This design was run with modified .lib files in place of the original ASAP7 PDK's. Gate delays, capacitances and power were changed (see the excerpt below), so these are not the results of the original ASAP7. The PDK's .lef, .gds and wire RC files are unchanged.

[src/rtl/ehl_ahb_matrix_port.sv]
// ehl_ahb_matrix_port: per-slave output stage of the AHB multi-layer matrix.
// Arbitrates the masters decoded to this slave, forwards the owner's address phase and routes the data phase back.
module ehl_ahb_matrix_port #(
  parameter int MNUM     = 4,
  parameter int DW       = 32,
  parameter int AW       = 32,
  parameter int ARB_MODE = 1
) (
  input  logic                 hclk,
  input  logic                 hreset,
  input  logic [MNUM*AW-1:0]   im_haddr,
  input  logic [MNUM*2-1:0]    im_htrans,
  input  logic [MNUM-1:0]      im_hwrite,
  input  logic [MNUM*3-1:0]    im_hsize,
  input  logic [MNUM*3-1:0]    im_hburst,
  input  logic [MNUM*4-1:0]    im_hprot,
  input  logic [MNUM-1:0]      im_hmastlock,
  input  logic [MNUM*DW-1:0]   im_hwdata,
  output logic [DW-1:0]        om_hrdata,
  output logic [MNUM-1:0]      om_hready,
  output logic [MNUM*2-1:0]    om_hresp,
  output logic [AW-1:0]        os_haddr,
  output logic [1:0]           os_htrans,
  output logic                 os_hwrite,
  output logic [2:0]           os_hsize,
  output logic [2:0]           os_hburst,
  output logic [3:0]           os_hprot,
  output logic                 os_hmastlock,
  output logic [DW-1:0]        os_hwdata,
  output logic                 os_hsel,
  input  logic [DW-1:0]        is_hrdata,
  input  logic                 is_hready,
  input  logic [1:0]           is_hresp
);

  localparam int MW = (MNUM > 1) ? $clog2(MNUM) : 1;

  localparam logic [1:0] HT_IDLE = 2'b00;
  localparam logic [1:0] HT_BUSY = 2'b01;
  localparam logic [1:0] HT_SEQ  = 2'b11;
  localparam logic [1:0] RESP_OKAY = 2'b00;

  generate
    if (MNUM < 1 || MNUM > 16) begin : g_bad_mnum
      $fatal(1, "ehl_ahb_matrix_port: MNUM must be 1..16");
    end
    if (DW != 32 && DW != 64) begin : g_bad_dw
      $fatal(1, "ehl_ahb_matrix_port: DW must be 32 or 64");
    end
  endgenerate

  typedef struct packed {
    logic [AW-1:0] haddr;
    logic [1:0]    htrans;
    logic          hwrite;
    logic [2:0]    hsize;
    logic [2:0]    hburst;
    logic [3:0]    hprot;
    logic          hmastlock;
  } aphase_t;

  logic          own_v_q, own_v_d;
  logic [MW-1:0] own_m_q, own_m_d;
  logic          dp_v_q, dp_v_d;
  logic [MW-1:0] dp_m_q, dp_m_d;
  logic [MW-1:0] rr_last_q, rr_last_d;

  logic [MNUM-1:0] req;
  aphase_t         own_aph;
  logic [DW-1:0]   dp_wdata;
  logic            arb_open;
  logic            accept;
  logic            win_v;
  logic [MW-1:0]   win_m;

  function automatic logic [MW-1:0] rr_index(input logic [MW-1:0] base, input int offset);
    int k;
    k = int'(base) + offset;
    if (k >= MNUM) k = k - MNUM;
    return MW'(k);
  endfunction

  // Owner's address phase; all-zero (IDLE) when nobody owns the port.
  // NOTE: every always_comb output gets a default first so no path leaves it unassigned (no latch).
  always_comb begin
    req      = '0;
    own_aph  = '0;
    dp_wdata = '0;
    for (int m = 0; m < MNUM; m++) begin
      req[m] = im_htrans[2*m+1];
      if (own_v_q && own_m_q == MW'(m)) begin
        own_aph.haddr     = im_haddr[m*AW +: AW];
        own_aph.htrans    = im_htrans[m*2 +: 2];
        own_aph.hwrite    = im_hwrite[m];
        own_aph.hsize     = im_hsize[m*3 +: 3];
        own_aph.hburst    = im_hburst[m*3 +: 3];
        own_aph.hprot     = im_hprot[m*4 +: 4];
        own_aph.hmastlock = im_hmastlock[m];
      end
      if (dp_v_q && dp_m_q == MW'(m)) begin
        dp_wdata = im_hwdata[m*DW +: DW];
      end
    end
  end

  // Bursts in progress (SEQ/BUSY) and locked sequences keep the port.
  assign arb_open = is_hready &&
                    !(own_aph.htrans == HT_SEQ || own_aph.htrans == HT_BUSY || own_aph.hmastlock);
  assign accept   = own_v_q && own_aph.htrans[1] && is_hready;

  // Iterate from lowest to highest priority so the last hit is the winner.
  always_comb begin
    win_v = 1'b0;
    win_m = '0;
    if (ARB_MODE == 0) begin
      for (int m = MNUM - 1; m >= 0; m--) begin
        if (req[m]) begin
          win_v = 1'b1;
          win_m = MW'(m);
        end
      end
    end else begin
      for (int i = MNUM; i >= 1; i--) begin
        if (req[rr_index(rr_last_q, i)]) begin
          win_v = 1'b1;
          win_m = rr_index(rr_last_q, i);
        end
      end
    end
  end

  always_comb begin
    own_v_d   = own_v_q;
    own_m_d   = own_m_q;
    rr_last_d = rr_last_q;
    dp_v_d    = dp_v_q;
    dp_m_d    = dp_m_q;
    if (arb_open && win_v) begin
      own_v_d   = 1'b1;
      own_m_d   = win_m;
      rr_last_d = win_m;
    end
    if (accept) begin
      dp_v_d = 1'b1;
      dp_m_d = own_m_q;
    end else if (is_hready) begin
      dp_v_d = 1'b0;
    end
  end

  // NOTE: state registers use non-blocking assignments so every flop samples pre-edge values.
  // NOTE: only control state is reset; the data paths are pure muxes with no storage of their own.
  always_ff @(posedge hclk) begin
    if (hreset) begin
      own_v_q   <= 1'b0;
      own_m_q   <= '0;
      dp_v_q    <= 1'b0;
      dp_m_q    <= '0;
      rr_last_q <= MW'(MNUM - 1);
    end else begin
      own_v_q   <= own_v_d;
      own_m_q   <= own_m_d;
      dp_v_q    <= dp_v_d;
      dp_m_q    <= dp_m_d;
      rr_last_q <= rr_last_d;
    end
  end

  assign os_haddr     = own_aph.haddr;
  assign os_htrans    = own_aph.htrans;
  assign os_hwrite    = own_aph.hwrite;
  assign os_hsize     = own_aph.hsize;
  assign os_hburst    = own_aph.hburst;
  assign os_hprot     = own_aph.hprot;
  assign os_hmastlock = own_aph.hmastlock;
  assign os_hsel      = own_v_q;
  assign os_hwdata    = dp_wdata;
  assign om_hrdata    = is_hrdata;

  // Data-phase master sees the slave; other requesters stall until they own the address phase.
  always_comb begin
    om_hready = '1;
    om_hresp  = {MNUM{RESP_OKAY}};
    for (int m = 0; m < MNUM; m++) begin
      if (dp_v_q && dp_m_q == MW'(m)) begin
        om_hready[m]       = is_hready;
        om_hresp[m*2 +: 2] = is_hresp;
      end else if (req[m] && !(own_v_q && own_m_q == MW'(m))) begin
        om_hready[m] = 1'b0;
      end else if (req[m]) begin
        om_hready[m] = is_hready;
      end
    end
  end

  logic unused_idle;
  assign unused_idle = (HT_IDLE == 2'b00);

endmodule
[config.mk]
export PLATFORM = asap7
export DESIGN_NAME = ehl_ahb_matrix_port
export DESIGN_NICKNAME = d
export VERILOG_FILES = /design/src/rtl/ehl_ahb_matrix_port.sv
export SDC_FILE = /design/constraint.sdc
export NUM_CORES = 1
export LEC_CHECK = 0
export ABC_AREA = 1
export BUFFER_PORTS_ARGS = -buffer_cell BUFx2_ASAP7_75t_R
export CORE_MARGIN = 3
export CORE_UTILIZATION = 35
export CORNER = TC
export DETAILED_ROUTE_END_ITERATION = 7
export PLACE_DENSITY = 0.89
export SETUP_SLACK_MARGIN = 15.0
export SYNTH_ARGS = -nofsm -noshare
export SYNTH_HDL_FRONTEND = slang
export SYNTH_SLANG_ARGS = --single-unit
export TC_NLDM_LIB_FILES = /design/modified/asap7sc7p5t_AO_RVT_TT_nldm_211120.lib /design/modified/asap7sc7p5t_INVBUF_RVT_TT_nldm_220122.lib /design/modified/asap7sc7p5t_OA_RVT_TT_nldm_211120.lib /design/modified/asap7sc7p5t_SIMPLE_RVT_TT_nldm_211120.lib /design/modified/asap7sc7p5t_SEQ_RVT_TT_nldm_220123.lib
export TNS_END_PERCENT = 30
[constraint.sdc]
# times in ps, capacitances in fF
create_clock -name hclk -period 450 [get_ports hclk]
set_input_delay 45 -clock hclk [delete_from_list [all_inputs] [get_ports hclk]]
set_output_delay 45 -clock hclk [all_outputs]
set_load 0.5 [all_outputs]
[asap7_excerpts/config.mk]
# From asap7/config.mk (excerpt)
# The design's config.mk overrides what is set with ?=.
export DONT_USE_CELLS          = *x1p*_ASAP7* *xp*_ASAP7*
export DONT_USE_CELLS          += SDF* ICG*
export PLACE_DENSITY ?= 0.60
export MIN_ROUTING_LAYER       ?= M2
export MIN_CLK_ROUTING_LAYER   ?= M4
export MAX_ROUTING_LAYER       ?= M7
[asap7_excerpts/tech.lef]
# From asap7/lef/asap7_tech_1x_201209.lef (excerpt)
LAYER M2
  TYPE ROUTING ;
  DIRECTION HORIZONTAL ;
  WIDTH 0.018 ;
  PITCH 0.045 0.036 ;
END M2
LAYER M3
  TYPE ROUTING ;
  DIRECTION VERTICAL ;
  PITCH 0.036 ;
  WIDTH 0.018 ;
END M3
LAYER M4
  TYPE ROUTING ;
  DIRECTION HORIZONTAL ;
  PITCH 0.048 ;
  WIDTH 0.024 ;
END M4
LAYER M5
  TYPE ROUTING ;
  DIRECTION VERTICAL ;
  PITCH 0.048 ;
  WIDTH 0.024 ;
END M5
LAYER M6
  TYPE ROUTING ;
  DIRECTION HORIZONTAL ;
  PITCH 0.064 ;
  WIDTH 0.032 ;
END M6
LAYER M7
  TYPE ROUTING ;
  DIRECTION VERTICAL ;
  PITCH 0.064 ;
  WIDTH 0.032 ;
  TYPE ROUTING ;
  DIRECTION VERTICAL ;
END M7
# From asap7/lef/asap7sc7p5t_28_R_1x_220121a.lef (excerpt)
SITE asap7sc7p5t
  CLASS CORE ;
  SIZE 0.054 BY 0.270 ;
END asap7sc7p5t
[asap7_excerpts/setRC.tcl]
# From asap7/setRC.tcl (excerpt)
# kohm/um and fF/um, for estimates until the routed wires are extracted.
set_layer_rc -layer M2 -resistance 4.62311E-02 -capacitance 1.84542E-01
set_layer_rc -layer M3 -resistance 3.63251E-02 -capacitance 1.53955E-01
set_layer_rc -layer M4 -resistance 2.03083E-02 -capacitance 1.89434E-01
set_layer_rc -layer M5 -resistance 1.93005E-02 -capacitance 1.71593E-01
set_layer_rc -layer M6 -resistance 1.18619E-02 -capacitance 1.76146E-01
set_layer_rc -layer M7 -resistance 1.25311E-02 -capacitance 1.47030E-01
set_wire_rc -signal -resistance 3.23151E-02 -capacitance 1.73323E-01
set_wire_rc -clock -resistance 5.13971E-02 -capacitance 1.44549E-01
[asap7_excerpts/modified/cells.lib]
/* modified .lib (not the original values) */
/* An excerpt, not the whole library; the values are the modified ones that the flow read. It holds,
   for a selection of cell families, the type with the most instances after synthesis of run 1. It
   also covers part of the worst setup path after synthesis of run 1. Some of that path's arcs have
   their delay table, with only the index points near the path's slews and loads. Where several
   tables fit an arc's edges, the slowest sets its delay; tables that set no delay on this path are
   left out. The other tables are samples, cut to their first index points. All files have the units
   and conditions of the first. Other cells, attributes and tables are omitted. */
/* /design/modified/asap7sc7p5t_AO_RVT_TT_nldm_211120.lib (modified) */
library (asap7sc7p5t_AO_RVT_TT_nldm_211120) {
  delay_model : table_lookup;
  capacitive_load_unit (1,ff);
  leakage_power_unit : "1pW";
  time_unit : "1ps";
  voltage_unit : "1V";
  input_threshold_pct_fall : 50;
  input_threshold_pct_rise : 50;
  nom_voltage : 0.7;
  output_threshold_pct_fall : 50;
  output_threshold_pct_rise : 50;
  slew_lower_threshold_pct_fall : 10;
  slew_lower_threshold_pct_rise : 10;
  slew_upper_threshold_pct_fall : 90;
  slew_upper_threshold_pct_rise : 90;
  lu_table_template (delay_template_7x7_x1) {
    variable_1 : input_net_transition;
    variable_2 : total_output_net_capacitance;
  }
  power_lut_template (power_template_7x7_x1) {
    variable_1 : input_transition_time;
    variable_2 : total_output_net_capacitance;
  }
  cell (AO221x1_ASAP7_75t_R) {
    area : 0.1458;
    leakage_power () {
      value : 141.605;
    }
    pin (Y) {
      direction : output;
      function : "(A1 * A2) + (B1 * B2) + (C)";
      timing () {
        related_pin : "C";
        timing_sense : positive_unate;
        timing_type : combinational;
        when : "(A1 * !A2 * B1 * !B2)";
        cell_fall (delay_template_7x7_x1) {
          index_1 ("5, 10");
          index_2 ("0.72, 1.44, 2.88");
          values ( \
            "19.9483, 22.3847, 26.4228", \
            "20.7906, 23.2378, 27.2866" \
          );
        }
      }
      internal_power () {
        related_pin : "C";
        when : "(!A1 * !A2 * !B1 * !B2)";
        rise_power (power_template_7x7_x1) {
          index_1 ("5, 10");
          index_2 ("0.72, 1.44, 2.88");
          values ( \
            "0.113878, 0.118457, 0.122756", \
            "0.111142, 0.115524, 0.120126" \
          );
        }
      }
    }
    pin (A1) {
      direction : input;
      capacitance : 0.457753;
    }
    pin (A2) {
      direction : input;
      capacitance : 0.424478;
    }
    pin (B1) {
      direction : input;
      capacitance : 0.502301;
    }
    pin (B2) {
      direction : input;
      capacitance : 0.470405;
    }
    pin (C) {
      direction : input;
      capacitance : 0.467208;
    }
  }
}
/* /design/modified/asap7sc7p5t_INVBUF_RVT_TT_nldm_220122.lib (modified) */
library (asap7sc7p5t_INVBUF_RVT_TT_nldm_211120) {
  lu_table_template (delay_template_7x7_x1) {
    variable_1 : input_net_transition;
    variable_2 : total_output_net_capacitance;
  }
  power_lut_template (power_template_7x7_x1) {
    variable_1 : input_transition_time;
    variable_2 : total_output_net_capacitance;
  }
  cell (BUFx2_ASAP7_75t_R) {
    area : 0.0729;
    leakage_power () {
      value : 156.89;
    }
    pin (Y) {
      direction : output;
      function : "A";
      timing () {
        related_pin : "A";
        timing_sense : positive_unate;
        timing_type : combinational;
        cell_fall (delay_template_7x7_x1) {
          index_1 ("5, 10");
          index_2 ("1.44, 2.88, 5.76, 11.52");
          values ( \
            "12.3742, 14.4169, 17.9429, 24.4273", \
            "13.5034, 15.5605, 19.087, 25.5718" \
          );
        }
      }
      internal_power () {
        related_pin : "A";
        rise_power (power_template_7x7_x1) {
          index_1 ("5, 10, 20");
          index_2 ("1.44, 2.88");
          values ( \
            "0.196386, 0.205778", \
            "0.192267, 0.200879", \
            "0.183694, 0.189191" \
          );
        }
      }
    }
    pin (A) {
      direction : input;
      capacitance : 0.609078;
    }
  }
  cell (INVx1_ASAP7_75t_R) {
    area : 0.04374;
    leakage_power () {
      value : 72.6455;
    }
    pin (Y) {
      direction : output;
      function : "!A";
    }
    pin (A) {
      direction : input;
      capacitance : 0.595131;
    }
  }
  cell (INVx2_ASAP7_75t_R) {
    area : 0.05832;
    pin (Y) {
      direction : output;
      function : "!A";
      timing () {
        related_pin : "A";
        timing_sense : negative_unate;
        timing_type : combinational;
        cell_fall (delay_template_7x7_x1) {
          index_1 ("20, 40, 80");
          index_2 ("1.44, 2.88");
          values ( \
            "9.11534, 12.3285", \
            "11.9698, 16.411", \
            "15.6174, 21.7608" \
          );
        }
      }
    }
    pin (A) {
      direction : input;
      capacitance : 1.1451;
    }
  }
  cell (INVx3_ASAP7_75t_R) {
    area : 0.0729;
    pin (Y) {
      direction : output;
      function : "!A";
      timing () {
        related_pin : "A";
        timing_sense : negative_unate;
        timing_type : combinational;
        cell_fall (delay_template_7x7_x1) {
          index_1 ("40, 80, 160");
          index_2 ("1.44, 2.88, 5.76, 11.52");
          values ( \
            "10.3565, 13.796, 18.9906, 26.7505", \
            "13.3736, 18.1686, 25.3944, 36.1238", \
            "17.1505, 23.6815, 33.6612, 48.6751" \
          );
        }
      }
    }
    pin (A) {
      direction : input;
      capacitance : 1.69619;
    }
  }
}
/* /design/modified/asap7sc7p5t_OA_RVT_TT_nldm_211120.lib (modified) */
library (asap7sc7p5t_OA_RVT_TT_nldm_211120) {
  lu_table_template (delay_template_7x7_x1) {
    variable_1 : input_net_transition;
    variable_2 : total_output_net_capacitance;
  }
  cell (OAI21x1_ASAP7_75t_R) {
    area : 0.11664;
    leakage_power () {
      value : 158.296;
    }
    pin (Y) {
      direction : output;
      function : "(!A1 * !A2) + (!B)";
      timing () {
        related_pin : "A1";
        timing_sense : negative_unate;
        timing_type : combinational;
        cell_rise (delay_template_7x7_x1) {
          index_1 ("5, 10");
          index_2 ("0.72, 1.44, 2.88");
          values ( \
            "8.78186, 11.2042, 16.0116", \
            "10.0713, 12.518, 17.3557" \
          );
        }
      }
    }
    pin (A1) {
      direction : input;
      capacitance : 1.32376;
    }
    pin (A2) {
      direction : input;
      capacitance : 1.13347;
    }
    pin (B) {
      direction : input;
      capacitance : 1.48832;
    }
  }
}
/* /design/modified/asap7sc7p5t_SIMPLE_RVT_TT_nldm_211120.lib (modified) */
library (asap7sc7p5t_SIMPLE_RVT_TT_nldm_211120) {
  lu_table_template (delay_template_7x7_x1) {
    variable_1 : input_net_transition;
    variable_2 : total_output_net_capacitance;
  }
  cell (AND3x1_ASAP7_75t_R) {
    area : 0.08748;
    leakage_power () {
      value : 107.813;
    }
    pin (Y) {
      direction : output;
      function : "(A * B * C)";
      timing () {
        related_pin : "A";
        timing_sense : positive_unate;
        timing_type : combinational;
        cell_rise (delay_template_7x7_x1) {
          index_1 ("5, 10, 20");
          index_2 ("0.72, 1.44");
          values ( \
            "16.4274, 19.2642", \
            "17.3993, 20.2715", \
            "19.5488, 22.3385" \
          );
        }
      }
    }
    pin (A) {
      direction : input;
      capacitance : 0.62514;
    }
    pin (B) {
      direction : input;
      capacitance : 0.586196;
    }
    pin (C) {
      direction : input;
      capacitance : 0.585427;
    }
  }
  cell (NAND2x1_ASAP7_75t_R) {
    area : 0.08748;
    leakage_power () {
      value : 106.746;
    }
    pin (Y) {
      direction : output;
      function : "(!A) + (!B)";
    }
    pin (A) {
      direction : input;
      capacitance : 0.831754;
    }
    pin (B) {
      direction : input;
      capacitance : 0.831878;
    }
  }
  cell (NAND3x1_ASAP7_75t_R) {
    area : 0.16038;
    pin (Y) {
      direction : output;
      function : "(!A) + (!B) + (!C)";
      timing () {
        related_pin : "A";
        timing_sense : negative_unate;
        timing_type : combinational;
        cell_rise (delay_template_7x7_x1) {
          index_1 ("10, 20");
          index_2 ("0.72, 1.44");
          values ( \
            "8.06439, 10.3439", \
            "10.4464, 12.8096" \
          );
        }
      }
    }
    pin (A) {
      direction : input;
      capacitance : 1.08661;
    }
    pin (B) {
      direction : input;
      capacitance : 1.05868;
    }
    pin (C) {
      direction : input;
      capacitance : 1.01472;
    }
  }
  cell (NOR2x1_ASAP7_75t_R) {
    area : 0.08748;
    leakage_power () {
      value : 73.8565;
    }
    pin (Y) {
      direction : output;
      function : "(!A * !B)";
      timing () {
        related_pin : "A";
        timing_sense : negative_unate;
        timing_type : combinational;
        cell_rise (delay_template_7x7_x1) {
          index_1 ("5, 10");
          index_2 ("0.72, 1.44, 2.88");
          values ( \
            "9.21118, 11.9957, 17.4812", \
            "10.7035, 13.51, 19.024" \
          );
        }
      }
    }
    pin (A) {
      direction : input;
      capacitance : 1.17159;
    }
    pin (B) {
      direction : input;
      capacitance : 1.1901;
    }
  }
  cell (OR2x2_ASAP7_75t_R) {
    area : 0.08748;
    leakage_power () {
      value : 268.833;
    }
    pin (Y) {
      direction : output;
      function : "(A) + (B)";
      timing () {
        related_pin : "A";
        timing_sense : positive_unate;
        timing_type : combinational;
        cell_rise (delay_template_7x7_x1) {
          index_1 ("5, 10");
          index_2 ("1.44, 2.88, 5.76");
          values ( \
            "11.401, 13.4798, 17.1987", \
            "12.488, 14.5767, 18.2973" \
          );
        }
      }
    }
    pin (A) {
      direction : input;
      capacitance : 0.557389;
    }
    pin (B) {
      direction : input;
      capacitance : 0.57284;
    }
  }
  cell (XNOR2x2_ASAP7_75t_R) {
    area : 0.16038;
    leakage_power () {
      value : 342.979;
    }
    pin (Y) {
      direction : output;
      function : "(A * B) + (!A * !B)";
      timing () {
        related_pin : "A";
        timing_sense : positive_unate;
        timing_type : combinational;
        when : "B";
        cell_rise (delay_template_7x7_x1) {
          index_1 ("5, 10");
          index_2 ("1.44, 2.88");
          values ( \
            "12.7361, 14.8855", \
            "13.4077, 15.5568" \
          );
        }
      }
    }
    pin (A) {
      direction : input;
      capacitance : 0.81703;
    }
    pin (B) {
      direction : input;
      capacitance : 0.789892;
    }
  }
}
/* /design/modified/asap7sc7p5t_SEQ_RVT_TT_nldm_220123.lib (modified) */
library (asap7sc7p5t_SEQ_RVT_TT_nldm_220123) {
  lu_table_template (delay_template_7x7) {
    variable_1 : input_net_transition;
    variable_2 : total_output_net_capacitance;
  }
  power_lut_template (passive_power_template_7x1) {
    variable_1 : input_transition_time;
  }
  cell (DFFHQNx1_ASAP7_75t_R) {
    area : 0.2916;
    leakage_power () {
      value : 234.332;
    }
    pin (QN) {
      direction : output;
      function : "IQN";
      timing () {
        related_pin : "CLK";
        timing_sense : non_unate;
        timing_type : rising_edge;
        cell_rise (delay_template_7x7) {
          index_1 ("5, 10");
          index_2 ("5.76, 11.52");
          values ( \
            "58.402, 77.3098", \
            "59.7869, 78.6947" \
          );
        }
      }
    }
    pin (CLK) {
      direction : input;
      capacitance : 0.488978;
      internal_power () {
        when : "(!D * !QN)";
        fall_power (passive_power_template_7x1) {
          index_1 ("5, 10, 20");
          values ( \
            "0.436116, 0.433508, 0.429025" \
          );
        }
      }
    }
    pin (D) {
      direction : input;
      capacitance : 0.575587;
    }
    ff (IQN,IQNN) {
      clocked_on : "CLK";
      next_state : "!D";
    }
  }
}
# results with the modified .lib
-- Cells and area after synthesis of run 1, for the excerpt's cell types
- cells by type (cell type ; number ; area of all instances (sq um)):
    AO221x1 ; 75 ; 10.935
    BUFx2 ; 63 ; 4.593
    NAND2x1 ; 23 ; 2.012
    INVx1 ; 17 ; 0.744
    NOR2x1 ; 10 ; 0.875
    NAND3x1 ; 9 ; 1.443
    DFFHQNx1 ; 8 ; 2.333
    OAI21x1 ; 4 ; 0.467
    OR2x2 ; 4 ; 0.350
    AND3x1 ; 2 ; 0.175
    INVx3 ; 2 ; 0.146
    XNOR2x2 ; 1 ; 0.160
    INVx2 ; 1 ; 0.058
    other types (17) ; 125 ; 16.213
    all cells ; 344 ; 40.503

-- Cell delays on the worst setup path before layout of run 1
OpenSTA, ideal clock, no wires.
- path type: reg-to-output
- clock arrival at the launching flip-flop: 0.0 ps
- arcs (cell type ; pins ; transitions ; input transition (ps) ; load (fF) ; cell delay (ps)):
    DFFHQNx1 ; CLK->QN ; rise->rise ; 0.0 ; 7.19 ; 61.7
    INVx3 ; A->Y ; rise->fall ; 58.1 ; 3.70 ; 17.5
    NAND3x1 ; A->Y ; fall->rise ; 19.8 ; 1.15 ; 11.8
    INVx2 ; A->Y ; rise->fall ; 21.3 ; 2.20 ; 11.1
    BUFx6f ; A->Y ; fall->fall ; 11.7 ; 6.32 ; 14.0
    BUFx2 ; A->Y ; fall->fall ; 8.0 ; 3.84 ; 16.3
    AO22x1 ; B1->Y ; fall->fall ; 11.7 ; 0.47 ; 17.4
    AO221x1 ; C->Y ; fall->fall ; 6.6 ; 0.50 ; 19.5
- data arrival time: 169.2 ps
- required time: 405.0 ps
- setup slack: 235.8 ps

# results with the modified .lib
==> flow_summary.ini, run 1 <==
[outcome]
status = complete, no violations

[timing]
final.period_utilization_pct = 70.4
hold_slack_ps = 27.8
setup-violations-final = 0
fin_ws_ps = 133
finalSetupTns_ps = 0
worst_pin_slew_ps = 192
finalCriticalPeriod_ps = 317
drv_slew = 0
skew_ps = 1.13
slew_headroom_pct = 40.1
hold_violations = 0
rsz0062_at_grt = no
fmax_mhz = 3160

[synthesis]
syn_area_per_cell_sq_um = 0.118
yosys_warnings = 1
syn-cell-area_sq_um = 40.5
synth_seq_area_share_pct = 5.76
ys_ff_latch = 8
yosysTopAreaCell = AO221x1
syn_nets = 693
synth_ff_type = DFFHQNx1
ys_top_cells_by_count = 75 x AO221x1, 75 x AO22x1, 63 x BUFx2
synthTopCellsByArea = AO221x1 27%, AO22x1 24%, BUFx2 11%
syn_inst = 344
ys_async_sr_fraction_pct = 0
synth_top_area_share_pct = 27.0
synth_cell_types = 30

[cts]
cts_buffers = 3
clk_pin_slew_ps = 9
ctsHoldBuffers = 0
root_buffer = BUFx4
cts_setup_buffers = 0
clk_path_buf_depth = 2
cts.sinks = 8
cts.htree.levels = 1
clk_latency_ps = 31
cts.repair.resized = 0
cts_tree = built

[route]
wl_mm = 3.12
drt_iter0_markers = 282
drt-wirelength-per-cell_microns = 4.07
routed-wl-m3_mm = 1.10
wl_m2_microns = 650
routed-wl-m4_microns = 722
final_antenna_net_count = 0
vias_per_cell = 7.69
dr.pass1.iters = 4
drc = 0
via_count = 5880

[die]
rows = 38
start_util_pct = 36.9
chipWidth_microns = 16.8
die_h_microns = 16.8
die-area_sq_um = 281
core-area_sq_um = 110
ios = 472

[setup_path]
cp_top_family = buffers and inverters
critPathArrivalTime_ps = 272
slowest_delay_ps = 84
worstPathCellList = INVx1 > OR3x1 > INVx1 > AO22x1 > AO221x1 > BUFx2
worst_path_max_delay_cell = INVx1
critPathBufInv = 3
cp_data_required_time_ps = 405
cp_max_fo = 33
cpMostUsedCell = INVx1
startpoint_type = register
path_class = register to output pin
cp-end-kind = output pin

[job]
drv_cap = 0

[final_layout]
final_util_pct = 61.7
n_antenna_cell = 0
syn2layout_area_growth_pct = 67.1
final_nets = 1040
layout-drive-gt1-share_pct = 64.0

[global_route]
grt_max_degree = 48
grt-ovfl-total = 0
grt_first_pass_wirelength_mm = 4.07
grtUsageTotal_pct = 12.3
first_global_vias = 5393

[power]
p_leak_nw = 71.4
max-vdd-ir-drop_uv = 1750
p_per_area_nw_per_um2 = 3470

[hold_path]
hold_path_class = input pin to register

[place]
numPortBuffers = 407
pre_cts_ws_ps = 174
place.gp.congestion = 0.607
dpl.hpwl_mm = 2.84
[per-stage QoR]
step,instance area [sq um],instances,power [W]
5_1_grt,67.7,765,0.000246
3_5_place_dp,67.4,762,0.000216
2_1_floorplan,40.5,344,0.000131
6_report,67.7,765,0.000235
3_3_place_gp,67.4,762,0.000213
4_1_cts,67.7,765,0.000237
[layout make-up]
type | count | area [sq um]
clock buffer | 3 | 0.306
fill | 551 | 42.0
inverter | 25 | 1.41
multi-input combinational | 246 | 31.8
sequential | 8 | 2.33
tap | 76 | 2.22
timing repair buffer | 407 | 29.7
[where the power goes]
group / internal, W / total (W) / switching [W]
clock network: 0.0000135 / 0.0000211 / 0.00000754
logic: 0.000111 / 0.000187 / 0.0000758
registers: 0.0000199 / 0.0000270 / 0.00000712
[worst reg2reg max path: cells and delay by family, from the launching register on]
kind                   cells  stage delay (ps)
AO/OA/AOI/OAI              1                8
buffers and inverters      3               87
flip-flops                 1               63
AND/OR/NAND/NOR            6               77
[metal layers]
metal | GRT usage (%) | up-vias
M1 | - | 2056
M2 | 15.5 | 2767
M3 | 19.6 | 683
M4 | 13.8 | 344
M5 | 13.4 | 28
M6 | 0.977 | 2
M7 | 0 | -
[layout by cell type (no fill, tap or decap)]
master and count:
XNOR2x2 1, NAND3x2 2, DFFHQNx1 8, OR2x2 4
AND2x2 1, AND3x1 2, NOR2x1 10, XOR2x2 1
NAND3x1 9, BUFx4 3, OA21x2 4, NAND2x1 23
INVx1 17, INVx2 1, INVx4 3, AO22x1 75
AO221x1 75, NOR2x2 2, OAI21x1 4, AOI22x1 3
OR3x1 4, AOI21x1 12, AND2x4 1, AO21x1 6
INVx3 2, INVx5 2, BUFx2 407, NAND2x2 6
AO31x2 1
[path summary, 6_finish.rpt]
path | from | to | slack, ps | depth (start not counted)
max | dp_m_q[0] | os_hwdata[5] | 133 | 6
min | hreset | own_m_q[0] | 28 | 2
max reg2reg | own_m_q[0] | own_m_q[1] | 204 | 10
min reg2reg | dp_m_q[1] | dp_m_q[1] | 58 | 2
[sequential cells by signal, summed over array words and instances, names as in the netlist]
register   cells
dp_v_q         1
rr_last_q      2
dp_m_q         2
os_hsel        1
own_m_q        2
[cell families after synthesis]
group | after synthesis | share of synthesized area (%)
flops | 8 | 5.76
compound gates | 180 | 59.9
simple gates | 64 | 17.7
xor+xnor | 2 | 0.792
buf+inv | 90 | 15.8
(Power assumes the default switching activity.)
==> inputs of run 2 (changes only) <==
--- a/config.mk
+++ b/config.mk
@@ -5,13 +5,13 @@
 export SDC_FILE = /design/constraint.sdc
 export NUM_CORES = 1
 export LEC_CHECK = 0
-export ABC_AREA = 1
+export ABC_AREA = 0
 export BUFFER_PORTS_ARGS = -buffer_cell BUFx2_ASAP7_75t_R
 export CORE_MARGIN = 3
-export CORE_UTILIZATION = 35
+export CORE_UTILIZATION = 31
 export CORNER = TC
 export DETAILED_ROUTE_END_ITERATION = 7
-export PLACE_DENSITY = 0.89
+export PLACE_DENSITY = 0.84
 export SETUP_SLACK_MARGIN = 15.0
 export SYNTH_ARGS = -nofsm -noshare
 export SYNTH_HDL_FRONTEND = slang
==> constraint.sdc (replaced) <==
# times in ps, capacitances in fF
create_clock -name hclk -period 300 [get_ports hclk]
set_input_delay 30 -clock hclk [delete_from_list [all_inputs] [get_ports hclk]]
set_output_delay 30 -clock hclk [all_outputs]
set_load 0.5 [all_outputs]
# results with the modified .lib
==> run 2 against run 1 <==
Effect of this change: clock power rose by 46%; area after synthesis is 10% lower; first-iteration DRC count grew 3.2%; synthesized cell count down 8.7%; sequential share of layout area increased by 0.19 points; combinational power up 9%; critical path depth decreased by 1; flip-flop and latch count is the same; core utilization fell by 4.9 points; power grew 15%.
==> flow_summary.ini, run 2 <==
[power]
pwr-share-comb_pct = 75.7
max-vdd-ir-drop_uv = 1590
power.switching_w = 0.0000902
power_frac_seq_pct = 12.8
power_frac_clock_pct = 11.5
power.total_w = 0.000269
sw_frac_of_total_pct = 33.5
p_int_w = 0.000179
p_leak_nw = 70.4
p_per_area_nw_per_um2 = 4170

[synthesis]
yosysTopAreaCell = AO221x1
synthSimpleGateAreaFrac_pct = 10.8
syn_inst = 314
syn-cell-area_sq_um = 36.4
synth_ff_type = DFFHQNx1
synth_top_area_share_pct = 30.4
syn_nets = 663
yosys_warnings = 1
ys_async_sr_fraction_pct = 0
synth_comb_area_leader = compound AO/OA/AOI/OAI gates
synth_compound_area_share_pct = 66.6
synthXorXnorAreaFrac_pct = 0
synth_seq_area_share_pct = 6.41
yosys.area_share.adder_pct = 0
synth_cell_types = 26
ys_ff_latch = 8
syn_area_per_cell_sq_um = 0.116
ys_top_cells_by_count = 76 x AO221x1, 62 x BUFx2, 60 x AO22x1
synthTopCellsByArea = AO221x1 30%, AO22x1 22%, BUFx2 12%
yosysMostFrequentCell = AO221x1

[cts]
clk_latency_ps = 30
clk_path_buf_depth = 2
cts.sinks = 8
root_buffer = BUFx4
cts_tree = built
clk_pin_slew_ps = 9
cts.htree.levels = 1
cts_buffers = 3
ctsHoldBuffers = 0

[global_route]
grtUsageTotal_pct = 12.7
grt_first_pass_wirelength_mm = 4.21
first_global_vias = 5430
grt_max_degree = 40
grt-ovfl-total = 0

[die]
rows = 39
core-area_sq_um = 114
chipWidth_microns = 16.8
ios = 472
die-area_sq_um = 284
start_util_pct = 32.0
die_h_microns = 16.8

[setup_path]
cp-end-kind = output pin
rr_endpoint = dp_m_q[0]
rr_worst_depth = 5
worstPathCellList = NOR2x2 > AND2x2 > AO22x1 > AO221x1 > BUFx2
slowest_delay_ps = 66
path_class = register to output pin
worst_path_max_delay_cell = DFFHQNx1
startpoint_type = register
crit_start = os_hsel
cp_data_required_time_ps = 270
critPathBufInv = 1
critPathArrivalTime_ps = 246
cp_top_family = simple AND/OR/NAND/NOR gates
cp_max_fo = 32
r2r_setup_slack_ps = 90
r2r_start = own_m_q[0]

[timing]
drv_slew = 0
fmax_mhz = 3620
final.period_utilization_pct = 92.0
worst_pin_slew_ps = 114
skew_ps = 1.06
hold_violations = 0
slew_headroom_pct = 64.2
finalSetupTns_ps = 0
finalCriticalPeriod_ps = 276
rsz0062_at_grt = no
setup-violations-final = 0

[place]
place.gp.congestion = 0.644
dpl.hpwl_mm = 2.97
dpl_cell_area_sq_um = 64.2
numPortBuffers = 407

[final_layout]
final_nets = 1019
fin_area_sq_um = 64.6
reg.largest.list = dp_m_q x2, own_m_q x2, rr_last_q x2
layout-drive-gt1-share_pct = 67.7
final_common_cell = BUFx2
final_cell_mix = 407 x BUFx2, 76 x AO221x1, 60 x AO22x1
syn2layout_area_growth_pct = 77.3
n_antenna_cell = 0

[outcome]
status = complete, no violations

[hold_path]
min_from = hreset
min_to = own_m_q[1]
hold_path_class = input pin to register
min_path_cells = 2

[route]
dr.pass1.iters = 4
drt-wirelength-per-cell_microns = 4.40
final_antenna_net_count = 0
via_count = 5850
drc = 0
vias_per_cell = 7.84
wl_mm = 3.28
drt_iter0_markers = 291

[job]
drv_cap = 0
[run 2: changes by cell type after synthesis, moves of 6 or more]
cell / change
AND2x2: +16
NAND2x2: -6
NAND3x1: -9
NOR2x1: -10
INVx1: -6
NAND2x1: -14
AO32x1: +18
AOI21x1: -9
AO22x1: -15
[run 2: per-stage QoR]
| step | setup slack [ps] | utilization [%] | hold WS, ps | cells |
|---|---|---|---|---|
| 2_1_floorplan | 115 | - | 25.0 | 314 |
| 3_3_place_gp | 58.7 | 56.4 | 43.7 | 743 |
| 3_5_place_dp | 51.7 | 56.4 | 44.6 | 743 |
| 4_1_cts | 18.6 | 56.7 | 11.9 | 746 |
| 5_1_grt | 15.2 | 56.8 | 12.3 | 746 |
| 6_report | 23.9 | 56.8 | 11.1 | 746 |
[run 2: logic make-up after synthesis]
group           after synthesis
compound gates              183
flops                         8
buf+inv                      81
simple gates                 42
[run 2: power groups by stage]
stage               clock [W]  sequential [W]  combinational [W]
detailed placement          0       0.0000348           0.000203
global route        0.0000331       0.0000348           0.000212
floorplan                   0       0.0000317          0.0000925
global placement            0       0.0000348           0.000201
finish              0.0000309       0.0000344           0.000204
CTS                 0.0000310       0.0000344           0.000204
[run 2: how the worst max path moves through the flow]
stage / depth (start not counted) / endpoint
floorplan: 5 / os_haddr[0]
global placement: 5 / os_haddr[22]
detailed placement: 5 / os_haddr[22]
CTS: 5 / os_haddr[22]
global route: 5 / os_haddr[22]
finish: 5 / os_haddr[22]
[run 2: what timing repair did]
action,CTS,global route
setup endpoints to repair,0,27
gates resized for setup,0,2
setup buffers,0,0
[run 2: worst reg2reg max path, stage by stage (launching register included)]
cell and delay [ps]:
DFFHQNx1 64, INVx4 27, OA211x2 44, OR4x1 32, NAND2x1 10, OA211x2 23
[run 2: area by class of cell]
cell class | count | area (sq um)
clock buffer | 3 | 0.306
fill | 583 | 49.1
inverter | 14 | 0.714
multi-input combinational | 225 | 28.2
sequential | 8 | 2.35
tap | 78 | 2.27
timing repair buffer | 418 | 30.7
[run 2: layer usage]
| layer | vias to the layer above | GRT usage, % | routed length, microns |
|---|---|---|---|
| M1 | 2025 | - | - |
| M2 | 2778 | 18.5 | 776 |
| M3 | 798 | 17.1 | 1000 |
| M5 | 12 | 12.0 | 542 |
| M6 | 0 | 0.637 | 16 |
| M7 | - | 0 | 0 |
| M4 | 237 | 17.6 | 946 |
==> inputs of run 3 (changes only) <==
--- a/config.mk
+++ b/config.mk
@@ -5,10 +5,10 @@
 export SDC_FILE = /design/constraint.sdc
 export NUM_CORES = 1
 export LEC_CHECK = 0
-export ABC_AREA = 0
+export ABC_AREA = 1
 export BUFFER_PORTS_ARGS = -buffer_cell BUFx2_ASAP7_75t_R
 export CORE_MARGIN = 3
-export CORE_UTILIZATION = 31
+export CORE_UTILIZATION = 33
 export CORNER = TC
 export DETAILED_ROUTE_END_ITERATION = 7
 export PLACE_DENSITY = 0.84
# results with the modified .lib
==> run 3 against run 2 <==
Effect of this change: sequential share of layout area decreased by 0.22 points; first-iteration DRC count increased by 20%; clock skew decreased by 0.12 ps; critical path depth increased by 1; global-route usage decreased by 1.3 points; combinational power increased by 37%; largest power group unchanged; final area increased by 5.7%; non-clock buffer count decreased by 6; largest cell class is now multi-input gates; critical path type unchanged; maximum frequency increased by 1.5%; flip-flop and latch count unchanged.
==> flow_summary.ini, run 3 (synthesis gave the netlist of run 1 again) <==
[power]
p_leak_nw = 72.6
p_per_area_nw_per_um2 = 5150
max-vdd-ir-drop_uv = 2950

[setup_path]
r2r_start = own_m_q[0]
worstPathCellList = INVx1 > OR3x1 > INVx1 > BUFx3 > AO221x1 > BUFx2
path_depth = 6
cp_data_required_time_ps = 270
cp-end-kind = output pin
cp_top_family = buffers and inverters
r2r_setup_slack_ps = 79
cp_max_fo = 17
slowest_delay_ps = 56
rr_endpoint = rr_last_q[0]
rr_worst_depth = 11
critPathArrivalTime_ps = 242
critPathBufInv = 4
worst_path_max_delay_cell = DFFHQNx1
cpMostUsedCell = INVx1
path_class = register to output pin
startpoint_type = register

[timing]
fin_ws_ps = 28.1
final.period_utilization_pct = 90.6
finalCriticalPeriod_ps = 272
rsz0062_at_grt = no
drv_slew = 0
setup-violations-final = 0
skew_ps = 0.948
worst_pin_slew_ps = 109
slew_headroom_pct = 65.9
finalSetupTns_ps = 0
hold_violations = 0
fmax_mhz = 3680

[global_route]
grt-ovfl-total = 0
grt_first_pass_wirelength_mm = 3.93
first_global_vias = 5582
grt_max_degree = 48
grtUsageTotal_pct = 11.4

[hold_path]
hold_path_class = input pin to register
min_path_cells = 2
min_to = os_hsel
min_from = hreset

[place]
place.gp.congestion = 0.587
numPortBuffers = 407
dpl.hpwl_mm = 2.73
pre_cts_ws_ps = 62.0

[final_layout]
fill_cells = 586
final_cell_mix = 407 x BUFx2, 75 x AO22x1, 75 x AO221x1
final_nets = 1045
layout-drive-gt1-share_pct = 64.3
reg.largest.list = dp_m_q x2, own_m_q x2, rr_last_q x2
final_common_cell = BUFx2
seqCellArea_sq_um = 2.33
multi_input_area_sq_um = 31.8
n_antenna_cell = 0
syn2layout_area_growth_pct = 68.5

[outcome]
status = complete, no violations

[route]
vias_per_cell = 7.59
drt-wirelength-per-cell_microns = 3.89
drc = 0
dr.pass1.iters = 4
wl_mm = 3.01
final_antenna_net_count = 0
via_count = 5877
drt_iter0_markers = 348

[job]
drv_cap = 0

[cts]
cts.repair.resized = 0
clk_pin_slew_ps = 9
cts_tree = built
cts_setup_buffers = 0
cts.htree.levels = 1
clk_latency_ps = 31
root_buffer = BUFx4
ctsHoldBuffers = 0
clk_path_buf_depth = 2
cts_buffers = 3
cts.sinks = 8

[die]
rows = 40
start_util_pct = 34.0
chipWidth_microns = 17.1
ios = 472
die_h_microns = 17.1
die-area_sq_um = 292
core-area_sq_um = 119
run 3: changes by cell type in the layout (fill, tap and decap cells not counted), sizes merged, moves of 4 or more:
cell | before | now
BUF | 421 | 415
NOR2 | 2 | 12
AO22 | 60 | 75
AO32 | 18 | 0
NAND2 | 9 | 29
AOI21 | 3 | 12
INV | 14 | 25
AND2 | 17 | 2
NAND3 | 0 | 11
AND3 | 7 | 2
OA211 | 5 | 0
OAI21 | 8 | 4
run 3: per-layer routing:
layer | GRT usage (%) | vias up | wire [microns]
M1 | - | 2066 | -
M2 | 15.8 | 2733 | 650
M3 | 16.9 | 706 | 992
M4 | 11.5 | 332 | 679
M5 | 13.8 | 28 | 662
M6 | 0.960 | 12 | 27
M7 | 0 | - | 0
run 3: metrics by stage:
| stage | utilization [%] | total power [W] | hold WS (ps) | cells | instance area (sq um) |
|---|---|---|---|---|---|
| finish | 57.4 | 0.000351 | 12.9 | 774 | 68.2 |
| CTS | 57.4 | 0.000354 | 12.3 | 774 | 68.2 |
| floorplan | - | 0.000197 | 38.4 | 344 | 40.5 |
| global placement | 57.1 | 0.000319 | 44.9 | 771 | 67.9 |
| global route | 57.4 | 0.000368 | 13.1 | 774 | 68.2 |
| detailed placement | 57.1 | 0.000323 | 45.5 | 771 | 67.9 |
run 3: how the worst max path moves through the flow:
| stage | from | endpoint | slack (ps) |
|---|---|---|---|
| after global routing | dp_m_q[0] | os_hwdata[26] | 16 |
| after CTS | dp_m_q[0] | os_hwdata[26] | 29 |
| after floorplan | own_m_q[0] | os_haddr[21] | 101 |
| final | dp_m_q[0] | os_hwdata[26] | 28 |
| after global placement | dp_m_q[0] | os_hwdata[28] | 66 |
| after detailed placement | dp_m_q[0] | os_hwdata[26] | 62 |
run 3: cell type report:
cell class                      count  share of cell area, %
Inverter                           25                   2.07
Tap cell                           80                   3.42
Clock buffer                        3                  0.449
Timing Repair Buffer              412                   44.1
Multi-Input combinational cell    246                   46.5
Sequential cell                     8                   3.42
run 3: report_power, final:
group	switching, W	total (W)	internal, W
combinational	0.000112	0.000279	0.000167
clock	0.0000110	0.0000313	0.0000203
sequential	0.0000106	0.0000404	0.0000299
